<file path="src/rtl/number_rom_arbiter_if.sv">
// number_rom_arbiter_if: signals between the glyph ROM arbiter and its
// neighbours. These are the VGA pixel pipeline, the host/debug reader and
// the Numbers ROM.
//   vga_*  : VGA fetch request (req/glyph/row/col) and response (valid/pixel/drop)
//   host_* : host read request (req/glyph/row/col) and response (ack/rvalid/rdata/err)
//   rom_*  : ROM read port (en/addr out of the arbiter, data back into it)
// Modports: slave = arbiter side, master = environment side.
interface number_rom_arbiter_if #(
  parameter int unsigned ADDR_WIDTH = 13,
  parameter int unsigned DATA_WIDTH = 11
);
  logic                  vga_req;
  logic [3:0]            vga_glyph;
  logic [7:0]            vga_row;
  logic [7:0]            vga_col;
  logic                  vga_valid;
  logic [DATA_WIDTH-1:0] vga_pixel;
  logic                  vga_drop;

  logic                  host_req;
  logic [3:0]            host_glyph;
  logic [7:0]            host_row;
  logic [7:0]            host_col;
  logic                  host_ack;
  logic                  host_rvalid;
  logic [DATA_WIDTH-1:0] host_rdata;
  logic                  host_err;

  logic                  rom_en;
  logic [ADDR_WIDTH-1:0] rom_addr;
  logic [DATA_WIDTH-1:0] rom_data;

  modport slave (
    input  vga_req, vga_glyph, vga_row, vga_col,
    output vga_valid, vga_pixel, vga_drop,
    input  host_req, host_glyph, host_row, host_col,
    output host_ack, host_rvalid, host_rdata, host_err,
    output rom_en, rom_addr,
    input  rom_data
  );

  modport master (
    output vga_req, vga_glyph, vga_row, vga_col,
    input  vga_valid, vga_pixel, vga_drop,
    output host_req, host_glyph, host_row, host_col,
    input  host_ack, host_rvalid, host_rdata, host_err,
    input  rom_en, rom_addr,
    output rom_data
  );
endinterface

</file>
<file path="src/rtl/number_rom_arbiter.sv">
// number_rom_arbiter: shares the single-port, 1-cycle-latency number-glyph
// ROM between two requesters. The VGA pixel pipeline has fixed priority. The
// host/debug reader uses a req/ack handshake. (glyph,row,col) is flattened to
// row*ROW_STRIDE + glyph*GLYPH_W + col. Both requesters see a response two
// edges after their request is sampled.
// Ports:
//   clk   - system clock, rising edge
//   rst_n - asynchronous active-low reset
//   bus   - number_rom_arbiter_if.slave (VGA, host and ROM signal groups)
// Optional feature, macro STARVE_GUARD_EN: after STARVE_MAX consecutive lost
// cycles, a pending host request pre-empts VGA. The pre-empted VGA request
// gets a vga_drop pulse instead of vga_valid. Without the macro, vga_drop is 0.
module number_rom_arbiter #(
  parameter int unsigned ADDR_WIDTH = 13,
  parameter int unsigned DATA_WIDTH = 11,
  parameter int unsigned ROW_STRIDE = 62,
  parameter int unsigned GLYPH_W    = 6,
  parameter int unsigned GLYPH_H    = 8,
  parameter int unsigned NUM_GLYPHS = 10,
  parameter int unsigned STARVE_MAX = 4
) (
  input  logic                 clk,
  input  logic                 rst_n,
  number_rom_arbiter_if.slave  bus
);

  // Elaboration-time parameter sanity
  if (NUM_GLYPHS * GLYPH_W > ROW_STRIDE) begin : g_bad_stride
    $error("NUM_GLYPHS*GLYPH_W exceeds ROW_STRIDE");
  end
  if (GLYPH_H * ROW_STRIDE > (2 ** ADDR_WIDTH)) begin : g_bad_height
    $error("GLYPH_H*ROW_STRIDE exceeds the ROM address space");
  end
  if (STARVE_MAX < 1) begin : g_bad_starve
    $error("STARVE_MAX must be at least 1");
  end

  typedef enum logic [0:0] {
    S_IDLE = 1'b0,
    S_BUSY = 1'b1
  } state_e;

  state_e                 state_q, state_d;

  logic                   rom_en_q, rom_en_d;
  logic [ADDR_WIDTH-1:0]  rom_addr_q, rom_addr_d;

  // In-flight tags: stage 1 (ROM reading) and stage 2 (ROM data available)
  logic                   s1_vga_q, s1_vga_d;
  logic                   s1_host_q, s1_host_d;
  logic                   s1_oor_q, s1_oor_d;
  logic                   s2_vga_q, s2_host_q, s2_oor_q;

  logic                   vga_valid_q, vga_valid_d;
  logic [DATA_WIDTH-1:0]  vga_pixel_q, vga_pixel_d;
  logic                   host_ack_q, host_ack_d;
  logic                   host_rvalid_q, host_rvalid_d;
  logic [DATA_WIDTH-1:0]  host_rdata_q, host_rdata_d;
  logic                   host_err_q, host_err_d;

  logic                   host_win_c;
  logic                   vga_win_c;
  logic                   oor_c;
  logic [3:0]             sel_glyph_c;
  logic [7:0]             sel_row_c;
  logic [7:0]             sel_col_c;
  logic [ADDR_WIDTH-1:0]  addr_c;

`ifdef STARVE_GUARD_EN
  localparam int unsigned STARVE_W = $clog2(STARVE_MAX + 1);

  logic [STARVE_W-1:0]    starve_q, starve_d;
  logic                   s1_drop_q, s1_drop_d;
  logic                   s2_drop_q;
  logic                   vga_drop_q, vga_drop_d;
`endif

  // Arbitration and address generation for the access sampled this edge
  always_comb begin
    host_win_c = 1'b0;
    if (state_q == S_IDLE && bus.host_req) begin
`ifdef STARVE_GUARD_EN
      host_win_c = !bus.vga_req || (starve_q == STARVE_W'(STARVE_MAX));
`else
      host_win_c = !bus.vga_req;
`endif
    end
    vga_win_c = bus.vga_req && !host_win_c;

    sel_glyph_c = host_win_c ? bus.host_glyph : bus.vga_glyph;
    sel_row_c   = host_win_c ? bus.host_row   : bus.vga_row;
    sel_col_c   = host_win_c ? bus.host_col   : bus.vga_col;

    oor_c = (32'(sel_glyph_c) >= NUM_GLYPHS) ||
            (32'(sel_row_c)   >= GLYPH_H)    ||
            (32'(sel_col_c)   >= GLYPH_W);

    addr_c = ADDR_WIDTH'(sel_row_c)   * ADDR_WIDTH'(ROW_STRIDE) +
             ADDR_WIDTH'(sel_glyph_c) * ADDR_WIDTH'(GLYPH_W)    +
             ADDR_WIDTH'(sel_col_c);
  end

  // Next-state: ROM issue, tag pipe, response routing and host FSM
  always_comb begin
    state_d       = state_q;
    rom_en_d      = 1'b0;
    rom_addr_d    = rom_addr_q;
    s1_vga_d      = 1'b0;
    s1_host_d     = 1'b0;
    s1_oor_d      = 1'b0;
    vga_valid_d   = 1'b0;
    vga_pixel_d   = vga_pixel_q;
    host_ack_d    = 1'b0;
    host_rvalid_d = 1'b0;
    host_rdata_d  = host_rdata_q;
    host_err_d    = host_err_q;
`ifdef STARVE_GUARD_EN
    starve_d      = starve_q;
    s1_drop_d     = 1'b0;
    vga_drop_d    = s2_drop_q;
`endif

    // An out-of-range request still consumes its slot but leaves the ROM idle
    if (host_win_c || vga_win_c) begin
      s1_vga_d  = vga_win_c;
      s1_host_d = host_win_c;
      s1_oor_d  = oor_c;
      if (!oor_c) begin
        rom_en_d   = 1'b1;
        rom_addr_d = addr_c;
      end
    end

    if (s2_vga_q) begin
      vga_valid_d = 1'b1;
      vga_pixel_d = s2_oor_q ? '0 : bus.rom_data;
    end

    case (state_q)
      S_IDLE: begin
        if (host_win_c) begin
          host_ack_d = 1'b1;
          state_d    = S_BUSY;
        end
      end
      S_BUSY: begin
        if (s2_host_q) begin
          host_rvalid_d = 1'b1;
          host_rdata_d  = s2_oor_q ? '0 : bus.rom_data;
          host_err_d    = s2_oor_q;
          state_d       = S_IDLE;
        end
      end
      default: state_d = S_IDLE;
    endcase

`ifdef STARVE_GUARD_EN
    // Counts cycles an idle-FSM host request lost its slot to VGA
    if (!bus.host_req || host_win_c) begin
      starve_d = '0;
    end else if (state_q == S_IDLE && bus.vga_req) begin
      starve_d = starve_q + STARVE_W'(1);
    end
    s1_drop_d = bus.vga_req && host_win_c;
`endif
  end

  always_ff @(posedge clk or negedge rst_n) begin
    if (!rst_n) begin
      state_q       <= S_IDLE;
      rom_en_q      <= 1'b0;
      rom_addr_q    <= '0;
      s1_vga_q      <= 1'b0;
      s1_host_q     <= 1'b0;
      s1_oor_q      <= 1'b0;
      s2_vga_q      <= 1'b0;
      s2_host_q     <= 1'b0;
      s2_oor_q      <= 1'b0;
      vga_valid_q   <= 1'b0;
      vga_pixel_q   <= '0;
      host_ack_q    <= 1'b0;
      host_rvalid_q <= 1'b0;
      host_rdata_q  <= '0;
      host_err_q    <= 1'b0;
`ifdef STARVE_GUARD_EN
      starve_q      <= '0;
      s1_drop_q     <= 1'b0;
      s2_drop_q     <= 1'b0;
      vga_drop_q    <= 1'b0;
`endif
    end else begin
      state_q       <= state_d;
      rom_en_q      <= rom_en_d;
      rom_addr_q    <= rom_addr_d;
      s1_vga_q      <= s1_vga_d;
      s1_host_q     <= s1_host_d;
      s1_oor_q      <= s1_oor_d;
      s2_vga_q      <= s1_vga_q;
      s2_host_q     <= s1_host_q;
      s2_oor_q      <= s1_oor_q;
      vga_valid_q   <= vga_valid_d;
      vga_pixel_q   <= vga_pixel_d;
      host_ack_q    <= host_ack_d;
      host_rvalid_q <= host_rvalid_d;
      host_rdata_q  <= host_rdata_d;
      host_err_q    <= host_err_d;
`ifdef STARVE_GUARD_EN
      starve_q      <= starve_d;
      s1_drop_q     <= s1_drop_d;
      s2_drop_q     <= s1_drop_q;
      vga_drop_q    <= vga_drop_d;
`endif
    end
  end

  assign bus.rom_en      = rom_en_q;
  assign bus.rom_addr    = rom_addr_q;
  assign bus.vga_valid   = vga_valid_q;
  assign bus.vga_pixel   = vga_pixel_q;
  assign bus.host_ack    = host_ack_q;
  assign bus.host_rvalid = host_rvalid_q;
  assign bus.host_rdata  = host_rdata_q;
  assign bus.host_err    = host_err_q;
`ifdef STARVE_GUARD_EN
  assign bus.vga_drop    = vga_drop_q;
`else
  assign bus.vga_drop    = 1'b0;
`endif

endmodule
</file>
<file path="src/flat_wrapper.sv">
// flat-port wrapper written by rule: the top's interface ports become plain ports
module number_rom_arbiter_flat 
#(
  parameter int unsigned ADDR_WIDTH = 13,
  parameter int unsigned DATA_WIDTH = 11,
  parameter int unsigned ROW_STRIDE = 62,
  parameter int unsigned GLYPH_W    = 6,
  parameter int unsigned GLYPH_H    = 8,
  parameter int unsigned NUM_GLYPHS = 10,
  parameter int unsigned STARVE_MAX = 4
)
  (clk, rst_n, bus_vga_req, bus_vga_glyph, bus_vga_row, bus_vga_col, bus_vga_valid, bus_vga_pixel, bus_vga_drop, bus_host_req, bus_host_glyph, bus_host_row, bus_host_col, bus_host_ack, bus_host_rvalid, bus_host_rdata, bus_host_err, bus_rom_en, bus_rom_addr, bus_rom_data);
  number_rom_arbiter_if #(.ADDR_WIDTH(ADDR_WIDTH), .DATA_WIDTH(DATA_WIDTH)) bus_i ();
  input  logic clk;
  input  logic rst_n;
  input wire logic [$bits(bus_i.vga_req)-1:0] bus_vga_req;
  input wire logic [$bits(bus_i.vga_glyph)-1:0] bus_vga_glyph;
  input wire logic [$bits(bus_i.vga_row)-1:0] bus_vga_row;
  input wire logic [$bits(bus_i.vga_col)-1:0] bus_vga_col;
  output wire logic [$bits(bus_i.vga_valid)-1:0] bus_vga_valid;
  output wire logic [$bits(bus_i.vga_pixel)-1:0] bus_vga_pixel;
  output wire logic [$bits(bus_i.vga_drop)-1:0] bus_vga_drop;
  input wire logic [$bits(bus_i.host_req)-1:0] bus_host_req;
  input wire logic [$bits(bus_i.host_glyph)-1:0] bus_host_glyph;
  input wire logic [$bits(bus_i.host_row)-1:0] bus_host_row;
  input wire logic [$bits(bus_i.host_col)-1:0] bus_host_col;
  output wire logic [$bits(bus_i.host_ack)-1:0] bus_host_ack;
  output wire logic [$bits(bus_i.host_rvalid)-1:0] bus_host_rvalid;
  output wire logic [$bits(bus_i.host_rdata)-1:0] bus_host_rdata;
  output wire logic [$bits(bus_i.host_err)-1:0] bus_host_err;
  output wire logic [$bits(bus_i.rom_en)-1:0] bus_rom_en;
  output wire logic [$bits(bus_i.rom_addr)-1:0] bus_rom_addr;
  input wire logic [$bits(bus_i.rom_data)-1:0] bus_rom_data;
  assign bus_i.vga_req = bus_vga_req;
  assign bus_i.vga_glyph = bus_vga_glyph;
  assign bus_i.vga_row = bus_vga_row;
  assign bus_i.vga_col = bus_vga_col;
  assign bus_vga_valid = bus_i.vga_valid;
  assign bus_vga_pixel = bus_i.vga_pixel;
  assign bus_vga_drop = bus_i.vga_drop;
  assign bus_i.host_req = bus_host_req;
  assign bus_i.host_glyph = bus_host_glyph;
  assign bus_i.host_row = bus_host_row;
  assign bus_i.host_col = bus_host_col;
  assign bus_host_ack = bus_i.host_ack;
  assign bus_host_rvalid = bus_i.host_rvalid;
  assign bus_host_rdata = bus_i.host_rdata;
  assign bus_host_err = bus_i.host_err;
  assign bus_rom_en = bus_i.rom_en;
  assign bus_rom_addr = bus_i.rom_addr;
  assign bus_i.rom_data = bus_rom_data;
  number_rom_arbiter #(.ADDR_WIDTH(ADDR_WIDTH), .DATA_WIDTH(DATA_WIDTH), .ROW_STRIDE(ROW_STRIDE), .GLYPH_W(GLYPH_W), .GLYPH_H(GLYPH_H), .NUM_GLYPHS(NUM_GLYPHS), .STARVE_MAX(STARVE_MAX)) u_core (.clk(clk), .rst_n(rst_n), .bus(bus_i));
endmodule
</file>
<file path="config.mk">
export PLATFORM = asap7
export DESIGN_NAME = number_rom_arbiter_flat
export DESIGN_NICKNAME = d
export VERILOG_FILES = /design/src/rtl/number_rom_arbiter_if.sv /design/src/rtl/number_rom_arbiter.sv /design/src/flat_wrapper.sv
export SDC_FILE = /design/constraint.sdc
export NUM_CORES = 1
export LEC_CHECK = 0
export BUFFER_PORTS_ARGS = -buffer_cell BUFx4_ASAP7_75t_R
export CAP_MARGIN = 20
export CORE_ASPECT_RATIO = 1.75
export CORE_UTILIZATION = 57
export CORNER = BC
export CTS_BUF_LIST = BUFx16f_ASAP7_75t_R
export CTS_CLUSTER_DIAMETER = 30
export DETAILED_ROUTE_END_ITERATION = 7
export PLACE_DENSITY = 0.82
export SETUP_SLACK_MARGIN = 20.0
export SLEW_MARGIN = 10
export SYNTH_ARGS = -nofsm -noshare
export SYNTH_HDL_FRONTEND = slang
export SYNTH_SLANG_ARGS = --single-unit
export TNS_END_PERCENT = 5
</file>
<file path="constraint.sdc">
# times in ps, capacitances in fF
create_clock -name clk -period 660 [get_ports clk]
set_input_delay 132 -clock clk [delete_from_list [all_inputs] [get_ports clk]]
set_output_delay 132 -clock clk [all_outputs]
set_load 1 [all_outputs]
</file>
==> impl_metrics.py, run 1 <==
metrics = {
    "layout": {
        "antenna_cells": 0,
        "fin_util_pct": 72.31,
        "nets": 673,
        "multi_input_comb_area_um2": 37.02,
        "syn2layout_area_growth_pct": 24.73,
        "seqCellArea_um2": 17.44,
        "nFillCells": 569,
        "drive_above_1_share_pct": 39.43,
        "largest_register_ffs": 13,
        "fin_cells": 701,
    },
    "critical_path": {
        "path_max_fanout": 23,
        "startpoint_type": "input pin",
        "cp-end-kind": "flop",
        "worst_path_max_delay_cell": "FAx1",
        "critical_path_class": "input pin to flop",
        "crit_path_max_incr_delay_ps": 60,
        "crit_chain": "BUFx4 -> AND2x4 -> NAND2x2 -> INVx6 -> AOI21x1 -> INVx4 -> FAx1 -> INVx1 -> FAx1 -> XNOR2x2 -> XOR2x2 -> INVx1 -> FAx1 -> FAx1 -> MAJx2 -> MAJx2 -> MAJx2 -> OR4x1 -> OA211x2",
        "required_ps": 685,
        "crit_arrival_ps": 647,
        "cpMostUsedCell": "FAx1",
    },
    "timing": {
        "hold_viol_final": 0,
        "setup-violations-final": 0,
        "min_period_ps": 621.2,
        "fmax_mhz": 1610,
        "fin_crit_sh_pct": 94.13,
        "slew_viol_final": 0,
        "finClkSkew_ps": 2.506,
        "slew_headroom_pct": 62.98,
        "finalSetupTns_ps": 0,
        "worst_pin_slew_ps": 118.5,
        "rsz0062_at_grt": "false",
    },
    "power": {
        "swShare_pct": 41.41,
        "p_leak_uw": 0.04523,
        "seqPwrFrac_pct": 10.4,
        "power_density_nw_per_um2": 15440,
        "p_clk_share_pct": 10.1,
        "pwr-share-comb_pct": 79.5,
        "p_total_uw": 1164,
        "p_int_uw": 681.9,
        "power.net_switching_uw": 482.0,
        "ir_worst_vdd_mv": 6.549,
    },
    "run": {
        "maxCapViolCount": 0,
    },
    "synthesis": {
        "synth_ff_type": "DFFASRHQNx1",
        "syn_area_per_cell_um2": 0.1280,
        "synth_area_um2": 60.43,
        "ys_ff_latch": 46,
        "synth_warnings": 1,
        "netlist-cell-type-count": 49,
        "yosysSeqAreaShare_pct": 28.85,
        "ys_async_sr_fraction_pct": 100.0,
        "syn-instance-count": 472,
    },
    "grt": {
        "first_global_vias": 4556,
        "overflow": 0,
        "grt_pass1_wl_mm": 2.072,
        "grtUsageTotal_pct": 10.33,
        "grt_max_degree": 47,
    },
    "clock_tree": {
        "worstSkewPairLatency_ps": 32,
        "cts_buffers": 5,
        "cts_tree": "done",
        "cts.path.max_buffers": 2,
        "ctsHoldBuffers": 0,
        "path_clk_slew_ps": 10,
        "h-tree-depth": 2,
        "cts.sink_count": 46,
        "root_buffer": "BUFx16f",
    },
    "die": {
        "dieArea_um2": 152.8,
        "die_h_um": 15.62,
        "start_util_pct": 57.97,
        "rows": 50,
        "fp.coreArea_um2": 104.2,
        "die_w_um": 9.783,
        "ios": 96,
    },
    "placed_design": {
        "routabilityCongestion": 0.5559,
        "dp_hpwl_mm": 1.091,
        "io_buffers": 94,
        "place_inst": 693,
    },
    "detailed_routing": {
        "drc": 0,
        "ant_nets": 0,
        "wl_mm": 1.266,
        "first_pass_iters": 3,
        "drtIter0Drc": 83,
        "vias": 4542,
        "via_per_inst": 6.479,
        "wire_per_inst_um": 1.806,
    },
    "run_status": {
        "status": "finished clean",
    },
    "worst_hold_path": {
        "hold_path.class": "flop to flop",
    },
}
## cells in the mapped netlist, drive strengths merged, types with 2 or more instances
master | instances | area [µm²]
AND3 | 43 | 3.762
OA211 | 9 | 1.050
XNOR2 | 28 | 4.520
AND4 | 7 | 0.7144
MAJ | 11 | 1.443
AO221 | 3 | 0.4374
AOI21 | 7 | 0.8165
FA | 18 | 3.674
NAND2 | 15 | 1.429
OR3 | 11 | 0.9769
OA22 | 3 | 0.4374
INV | 87 | 4.082
OAI21 | 9 | 1.050
AOI22 | 3 | 0.4374
AO211 | 3 | 0.6998
OA21 | 22 | 2.245
AND2 | 23 | 2.187
AO31 | 3 | 0.6998
OR5 | 2 | 0.2333
AOI221 | 2 | 0.4082
AO21 | 51 | 4.476
OR2 | 12 | 1.050
DFFASRHQN | 46 | 17.44
NOR2 | 9 | 0.7873
XOR2 | 6 | 0.9623
OA31 | 3 | 0.6561
OR4 | 5 | 0.5103
AOI211 | 3 | 0.5249
BUF | 20 | 1.808
## area by class of cell
type	count	share of cell area, %
clock buffers	5	2.128
clock inverters	3	0.6576
inverters	87	5.416
multi-input cells	317	49.11
flip-flops and latches	46	23.13
well taps	100	3.868
tie cells	47	2.727
repair buffers	96	12.96
## kinds of logic (layout without fill, tap and decap cells)
group	after synthesis	count (layout)	share of synthesized area, %
AO/OA/AOI/OAI	124	124	23.72
flip-flops	46	46	28.85
other	2	47	0.1448
adder cells (fa/ha/maj)	29	29	8.468
AND/OR/NAND/NOR	130	130	20.00
XOR/XNOR	34	34	9.071
buffers and inverters	107	191	9.747
## stage by stage
step	cell area [µm²]	setup slack (ps)	hold slack, ps
floorplan	62.40	51.63	30.83
global placement	73.28	14.07	31.88
detailed placement	73.28	4.032	31.88
CTS	75.38	36.69	31.83
global route	75.38	20.61	33.08
finish	75.38	38.77	32.87
## path summary, 6_finish.rpt
kind	start	to	slack, ps	depth (start not counted)
min in group asynchronous	rst_n	u_core.bus.host_rdata[10]$_DFFE_PN0P_	109	1
max in group asynchronous	rst_n	u_core.bus.rom_addr[11]$_DFFE_PN0P_	521	1
worst min register to register	u_core.s1_oor_q$_DFF_PN0_	u_core.s2_oor_q$_DFF_PN0_	33	1
worst max register to register	u_core.state_q$_DFF_PN0_	u_core.bus.rom_addr[11]$_DFFE_PN0P_	91	16
worst min-delay path	u_core.s1_oor_q$_DFF_PN0_	u_core.s2_oor_q$_DFF_PN0_	33	1
worst max-delay path	bus_host_req	u_core.bus.rom_addr[11]$_DFFE_PN0P_	39	19
## routing by layer
metal  wire [µm]  vias up  GRT usage (%)
M4            70       57          1.207
M2           362     2480          17.90
M7             0        -              0
M1             -     1743              -
M5            61        0          3.940
M6             0        0              0
M3           772      262          26.17
## critical path: cells and delay by family
| family | cells | cell delay (ps) |
|---|---|---|
| fa+ha+maj | 7 | 264 |
| simple gates | 3 | 70 |
| buf+inv | 5 | 66 |
| xor+xnor | 2 | 58 |
| compound gates | 2 | 48 |
## cells in the final DEF, fill, tap and decap left out, types with 2 or more instances in the layout
cell,netlist,final
OA22x2,3,3
XNOR2x1,2,2
AO31x2,3,3
FAx1,18,18
INVx1,79,79
AO211x2,3,3
OA211x2,9,9
OR4x1,5,5
BUFx4,0,94
XOR2x2,6,6
NAND2x2,2,2
OAI21x1,9,9
AOI21x1,7,7
OA31x2,3,3
INVx4,3,5
AND4x1,7,7
BUFx16f,0,5
AOI221x1,2,2
TIEHIx1,1,46
OR2x2,12,12
OR5x1,2,2
DFFASRHQNx1,46,46
OR3x1,10,10
OA21x2,22,22
AO21x1,50,50
XNOR2x2,26,26
MAJx2,11,11
BUFx3,1,2
AND2x2,20,20
AND2x4,3,3
AOI211x1,3,3
AND3x1,43,43
INVx2,3,3
NAND2x1,13,13
AO221x1,3,3
AOI22x1,3,3
NOR2x1,9,9
## power groups by stage
stage               logic, µW  registers, µW  clock network [µW]
finish                    925            121                 118
global placement          913            123                   0
CTS                       927            121                 119
detailed placement        926            123                   0
global route              959            122                 121
floorplan                 838            119                   0
## what timing repair did
item / CTS / global route
setup buffers: 0 / 0
resized for setup: 0 / 0
endpoints found under the setup margin: 0 / 1
(Power assumes the default switching activity.)
==> run 2, diff against run 1 <==
Settings changed: CORE_UTILIZATION 57 to 58, CTS_BUF_LIST BUFx16f_ASAP7_75t_R to BUFx4_ASAP7_75t_R BUFx8_ASAP7_75t_R, PLACE_DENSITY 0.82 to 0.83.
==> run 2 against run 1 <==
Against the previous run:
- register-to-register slack got worse by 3 ps
- sequential cell count unchanged
- cell area shrank 1.5%
- total power decreased by 4.8%
- worst hold slack lost 0.27 ps
- clock-buffer cell count stayed put
- critical path type unchanged
- via count increased by 0.33%
- utilization rose by 0.86 points
- clock power fell by 49%
- non-clock buffer count unchanged
- sequential share of layout area up 0.36 points
- global-route usage increased by 0.061 points
==> impl_metrics.py, run 2 (same netlist as run 1, synthesis figures left out) <==
metrics = {
    "layout": {
        "largest_register_ffs": 13,
        "syn2layout_area_growth_pct": 22.82,
        "final_common_cell": "BUFx4",
        "final_cell_mix": "BUFx4, INVx1, AO21x1",
        "drive_above_1_share_pct": 39.43,
        "antenna_cells": 0,
        "nets": 673,
    },
    "critical_path": {
        "r2r_end": "u_core.bus.rom_addr[11]$_DFFE_PN0P_",
        "reg2reg_depth": 18,
        "r2r_setup_slack_ps": 88,
        "crit_arrival_ps": 652,
        "required_ps": 700,
        "critical_path_class": "input pin to flop",
        "path_max_fanout": 18,
        "timing.rr.start": "u_core.state_q$_DFF_PN0_",
        "cp-end-kind": "flop",
        "startpoint_type": "input pin",
    },
    "grt": {
        "first_global_vias": 4491,
        "grt_max_degree": 47,
        "grt_pass1_wl_mm": 2.078,
        "grtUsageTotal_pct": 10.39,
        "overflow": 0,
    },
    "run": {
        "maxCapViolCount": 0,
    },
    "power": {
        "ir_worst_vdd_mv": 5.487,
        "p_leak_uw": 0.04398,
        "power_density_nw_per_um2": 14930,
    },
    "clock_tree": {
        "ctsHoldBuffers": 0,
        "cts_buffers": 5,
        "cts_resized": 0,
        "root_buffer": "BUFx4",
        "cts_tree": "done",
        "h-tree-depth": 2,
        "path_clk_slew_ps": 21,
        "postCtsSetupBuffers": 0,
        "worstSkewPairLatency_ps": 44,
        "cts.sink_count": 46,
        "cts.path.max_buffers": 2,
    },
    "die": {
        "rows": 49,
        "ios": 96,
        "start_util_pct": 59.57,
        "die_h_um": 15.50,
        "fp.coreArea_um2": 101.4,
        "die_w_um": 9.716,
        "dieArea_um2": 150.6,
    },
    "worst_hold_path": {
        "min_from": "u_core.s1_oor_q$_DFF_PN0_",
        "hold_path.class": "flop to flop",
        "min_path_cells": 1,
        "whs_endpoint": "u_core.s2_oor_q$_DFF_PN0_",
    },
    "placed_design": {
        "routabilityCongestion": 0.5509,
        "dp_hpwl_mm": 1.077,
        "dp_slack_ps": 6.090,
        "io_buffers": 94,
    },
    "timing": {
        "worst_pin_slew_ps": 118.6,
        "slew_headroom_pct": 62.94,
        "fin_crit_sh_pct": 92.79,
        "fmax_mhz": 1633,
        "setup-violations-final": 0,
        "hold_viol_final": 0,
        "slew_viol_final": 0,
        "finClkSkew_ps": 3.124,
        "setup_slack_ps": 47.58,
        "min_period_ps": 612.4,
        "finalSetupTns_ps": 0,
        "rsz0062_at_grt": "false",
    },
    "detailed_routing": {
        "wire_per_inst_um": 1.795,
        "ant_nets": 0,
        "drtIter0Drc": 85,
        "via_per_inst": 6.519,
        "first_pass_iters": 4,
        "vias": 4557,
        "drc": 0,
        "wl_mm": 1.255,
    },
    "run_status": {
        "status": "finished clean",
    },
}
[run 2: layer usage]
| layer | up-vias | share of wire [%] | wire, µm | track usage [%] |
|---|---|---|---|---|
| M1 | 1740 | - | - | - |
| M2 | 2495 | 30 | 377 | 18.99 |
| M3 | 270 | 60 | 759 | 25.95 |
| M4 | 52 | 5.5 | 69 | 1.217 |
| M5 | 0 | 3.8 | 48 | 3.284 |
| M6 | 0 | 0 | 0 | 0 |
| M7 | - | 0 | 0 | 0 |
[run 2: final cells by class]
type	count	area, µm²
tie	47	2.056
clock buffer	5	0.5103
inverter	87	4.082
fill	571	27.22
sequential	46	17.44
clock inverter	3	0.4957
tap	98	2.858
multi-input combinational	317	37.02
timing repair buffer	96	9.769
[run 2: worst max path at each step]
stage	startpoint	endpoint	slack (ps)	cells past startpoint
2_1_floorplan	bus_vga_req	u_core.bus.rom_addr[11]$_DFFE_PN0P_	52	18
3_3_place_gp	bus_vga_req	u_core.bus.rom_addr[11]$_DFFE_PN0P_	17	19
3_5_place_dp	bus_vga_req	u_core.bus.rom_addr[11]$_DFFE_PN0P_	6	19
5_1_grt	bus_vga_req	u_core.bus.rom_addr[11]$_DFFE_PN0P_	26	19
4_1_cts	bus_vga_req	u_core.bus.rom_addr[11]$_DFFE_PN0P_	52	19
6_report	bus_vga_req	u_core.bus.rom_addr[11]$_DFFE_PN0P_	48	19
[run 2: through the flow]
stage	utilization (%)	instances	power, µW	instance area, µm²	hold slack (ps)
global route	73.17	699	1150	74.23	33.48
floorplan	-	517	957.0	62.40	30.83
global placement	72.18	691	1035	73.22	31.55
detailed placement	72.18	691	1052	73.22	31.85
CTS	73.17	699	1111	74.23	32.62
finish	73.17	699	1108	74.23	32.59
[run 2: worst max-delay path: stages]
cell	delay, ps
BUFx4	25
INVx4	18
NAND2x2	18
INVx6	9
AOI21x1	21
INVx4	16
FAx1	32
INVx1	13
FAx1	42
XNOR2x2	32
XOR2x2	26
INVx1	9
FAx1	49
FAx1	65
MAJx2	33
MAJx2	21
MAJx2	26
OR4x1	27
OA211x2	27
[run 2: report_power, final]
| group | leakage (µW) | internal, µW | total (µW) | switching [µW] |
|---|---|---|---|---|
| Clock | 0.000605 | 21.7 | 60.5 | 38.7 |
| Sequential | 0.00503 | 108 | 120 | 11.6 |
| Combinational | 0.0384 | 500 | 928 | 427 |
==> run 3, diff against run 2 <==
Settings changed: CORE_MARGIN from default to 2.5, GPL_TIMING_DRIVEN from default to 1, SLEW_MARGIN 10 to 25.
==> run 3 against run 2 <==
Against the previous run:
- first-iteration DRC count increased by 47%
- sequential power about the same
- sequential share of layout area increased by 0.083 points
- register-to-register slack is essentially flat
- cell area is 0.35% lower
- via count is 0.99% lower
- combinational power barely moved
- critical path type unchanged
- largest cell class unchanged
- highest routed layer unchanged
==> impl_metrics.py, run 3 (same netlist as run 1, synthesis figures left out) <==
metrics = {
    "power": {
        "seqPwrFrac_pct": 10.9,
        "ir_worst_vdd_mv": 6.394,
        "p_int_uw": 629.5,
        "swShare_pct": 42.89,
        "power_density_nw_per_um2": 14900,
        "power.net_switching_uw": 472.8,
        "p_clk_share_pct": 5.2,
        "p_leak_uw": 0.04392,
        "pwr-share-comb_pct": 83.9,
    },
    "timing": {
        "slew_headroom_pct": 62.93,
        "finalSetupTns_ps": 0,
        "finClkSkew_ps": 3.948,
        "min_period_ps": 610.0,
        "fmax_mhz": 1639,
        "holdWs_ps": 31.29,
        "rsz0062_at_grt": "false",
        "worst_pin_slew_ps": 118.6,
        "fin_crit_sh_pct": 92.43,
        "hold_viol_final": 0,
        "setup-violations-final": 0,
        "slew_viol_final": 0,
    },
    "clock_tree": {
        "ctsHoldBuffers": 0,
        "cts.path.max_buffers": 2,
        "postCtsSetupBuffers": 0,
        "cts_buffers": 5,
        "cts_tree": "done",
        "root_buffer": "BUFx4",
        "path_clk_slew_ps": 20,
        "cts_resized": 0,
        "worstSkewPairLatency_ps": 44,
        "h-tree-depth": 2,
        "cts.sink_count": 46,
    },
    "critical_path": {
        "crit_arrival_ps": 649,
        "required_ps": 699,
        "startpoint_type": "input pin",
        "critical_path_class": "input pin to flop",
        "cp-end-kind": "flop",
        "path_max_fanout": 16,
    },
    "layout": {
        "nFillCells": 591,
        "final_common_cell": "BUFx4",
        "multi_input_comb_area_um2": 37.02,
        "final_cell_mix": "BUFx4, INVx1, AO21x1",
        "syn2layout_area_growth_pct": 22.39,
        "nets": 673,
        "seqCellArea_um2": 17.44,
        "drive_above_1_share_pct": 39.43,
        "largest_register_ffs": 13,
        "antenna_cells": 0,
    },
    "detailed_routing": {
        "ant_nets": 0,
        "drtIter0Drc": 125,
        "drc": 0,
        "vias": 4512,
        "via_per_inst": 6.455,
        "wl_mm": 1.407,
        "wire_per_inst_um": 2.013,
        "first_pass_iters": 4,
    },
    "die": {
        "fp.coreArea_um2": 101.4,
        "ios": 96,
        "die_w_um": 12.72,
        "start_util_pct": 59.57,
        "rows": 49,
        "dieArea_um2": 235.3,
        "die_h_um": 18.50,
    },
    "grt": {
        "grt_max_degree": 47,
        "grtUsageTotal_pct": 7.206,
        "overflow": 0,
        "first_global_vias": 4440,
        "grt_pass1_wl_mm": 2.214,
    },
    "worst_hold_path": {
        "hold_path.class": "flop to flop",
    },
    "placed_design": {
        "dp_hpwl_mm": 1.225,
        "io_buffers": 94,
        "routabilityCongestion": 0.5496,
    },
    "run": {
        "maxCapViolCount": 0,
    },
    "run_status": {
        "status": "finished clean",
    },
}
[run 3: final cells by class]
class / count / share of cell area (%)
Timing Repair Buffer: 96 / 13.21
Inverter: 87 / 5.519
Tie cell: 47 / 2.779
Tap cell: 98 / 3.864
Multi-Input combinational cell: 317 / 50.05
Clock buffer: 5 / 0.6899
Sequential cell: 46 / 23.58
Clock inverter: 3 / 0.3154
[run 3: routing by layer]
layer / up-vias / routed length, µm / GRT usage (%)
M7: - / 0 / 0
M6: 0 / 0 / 0
M5: 0 / 80 / 2.970
M4: 54 / 117 / 2.202
M3: 256 / 807 / 17.58
M2: 2458 / 401 / 11.71
M1: 1744 / - / -
[run 3: path summary, 6_finish.rpt]
kind	startpoint	to	slack (ps)	cells past startpoint
worst max-delay path	bus_host_req	u_core.bus.rom_addr[11]$_DFFE_PN0P_	50	17
worst min-delay path	u_core.s1_oor_q$_DFF_PN0_	u_core.s2_oor_q$_DFF_PN0_	31	1
worst max register to register	u_core.state_q$_DFF_PN0_	u_core.bus.rom_addr[11]$_DFFE_PN0P_	88	16
worst min register to register	u_core.s1_oor_q$_DFF_PN0_	u_core.s2_oor_q$_DFF_PN0_	31	1
max in group asynchronous	rst_n	u_core.bus.vga_pixel[4]$_DFFE_PN0P_	535	1
min in group asynchronous	rst_n	u_core.bus.host_rvalid$_DFF_PN0_	94	1
[run 3: worst max-delay path, cell delays in order]
cell and delay (ps):
BUFx4 17, NAND2x2 18, OR3x1 29, AND2x2 24
INVx2 27, FAx1 55, FAx1 67, FAx1 84
AND2x2 33, OR3x1 22, OA21x2 17, AO221x1 22
AND4x1 12, XNOR2x2 22, NAND2x1 6, OR4x1 26
OA211x2 27
[run 3: power groups by stage]
| stage | clock, µW | combinational [µW] | sequential [µW] |
|---|---|---|---|
| finish | 57.1 | 925 | 120 |
| detailed placement | 0 | 926 | 123 |
| global route | 60.0 | 961 | 121 |
| CTS | 57.5 | 928 | 120 |
| global placement | 0 | 914 | 122 |
| floorplan | 0 | 838 | 119 |
[run 3: metrics by stage]
step | setup slack [ps] | power, µW | cell area [µm²] | util (%) | cells
2_1_floorplan | 51.63 | 957.0 | 62.40 | - | 517
3_3_place_gp | 16.66 | 1037 | 73.22 | 72.18 | 691
3_5_place_dp | 7.051 | 1048 | 73.22 | 72.18 | 691
4_1_cts | 52.51 | 1106 | 73.96 | 72.91 | 699
5_1_grt | 33.99 | 1142 | 73.96 | 72.91 | 699
6_report | 49.97 | 1102 | 73.96 | 72.91 | 699
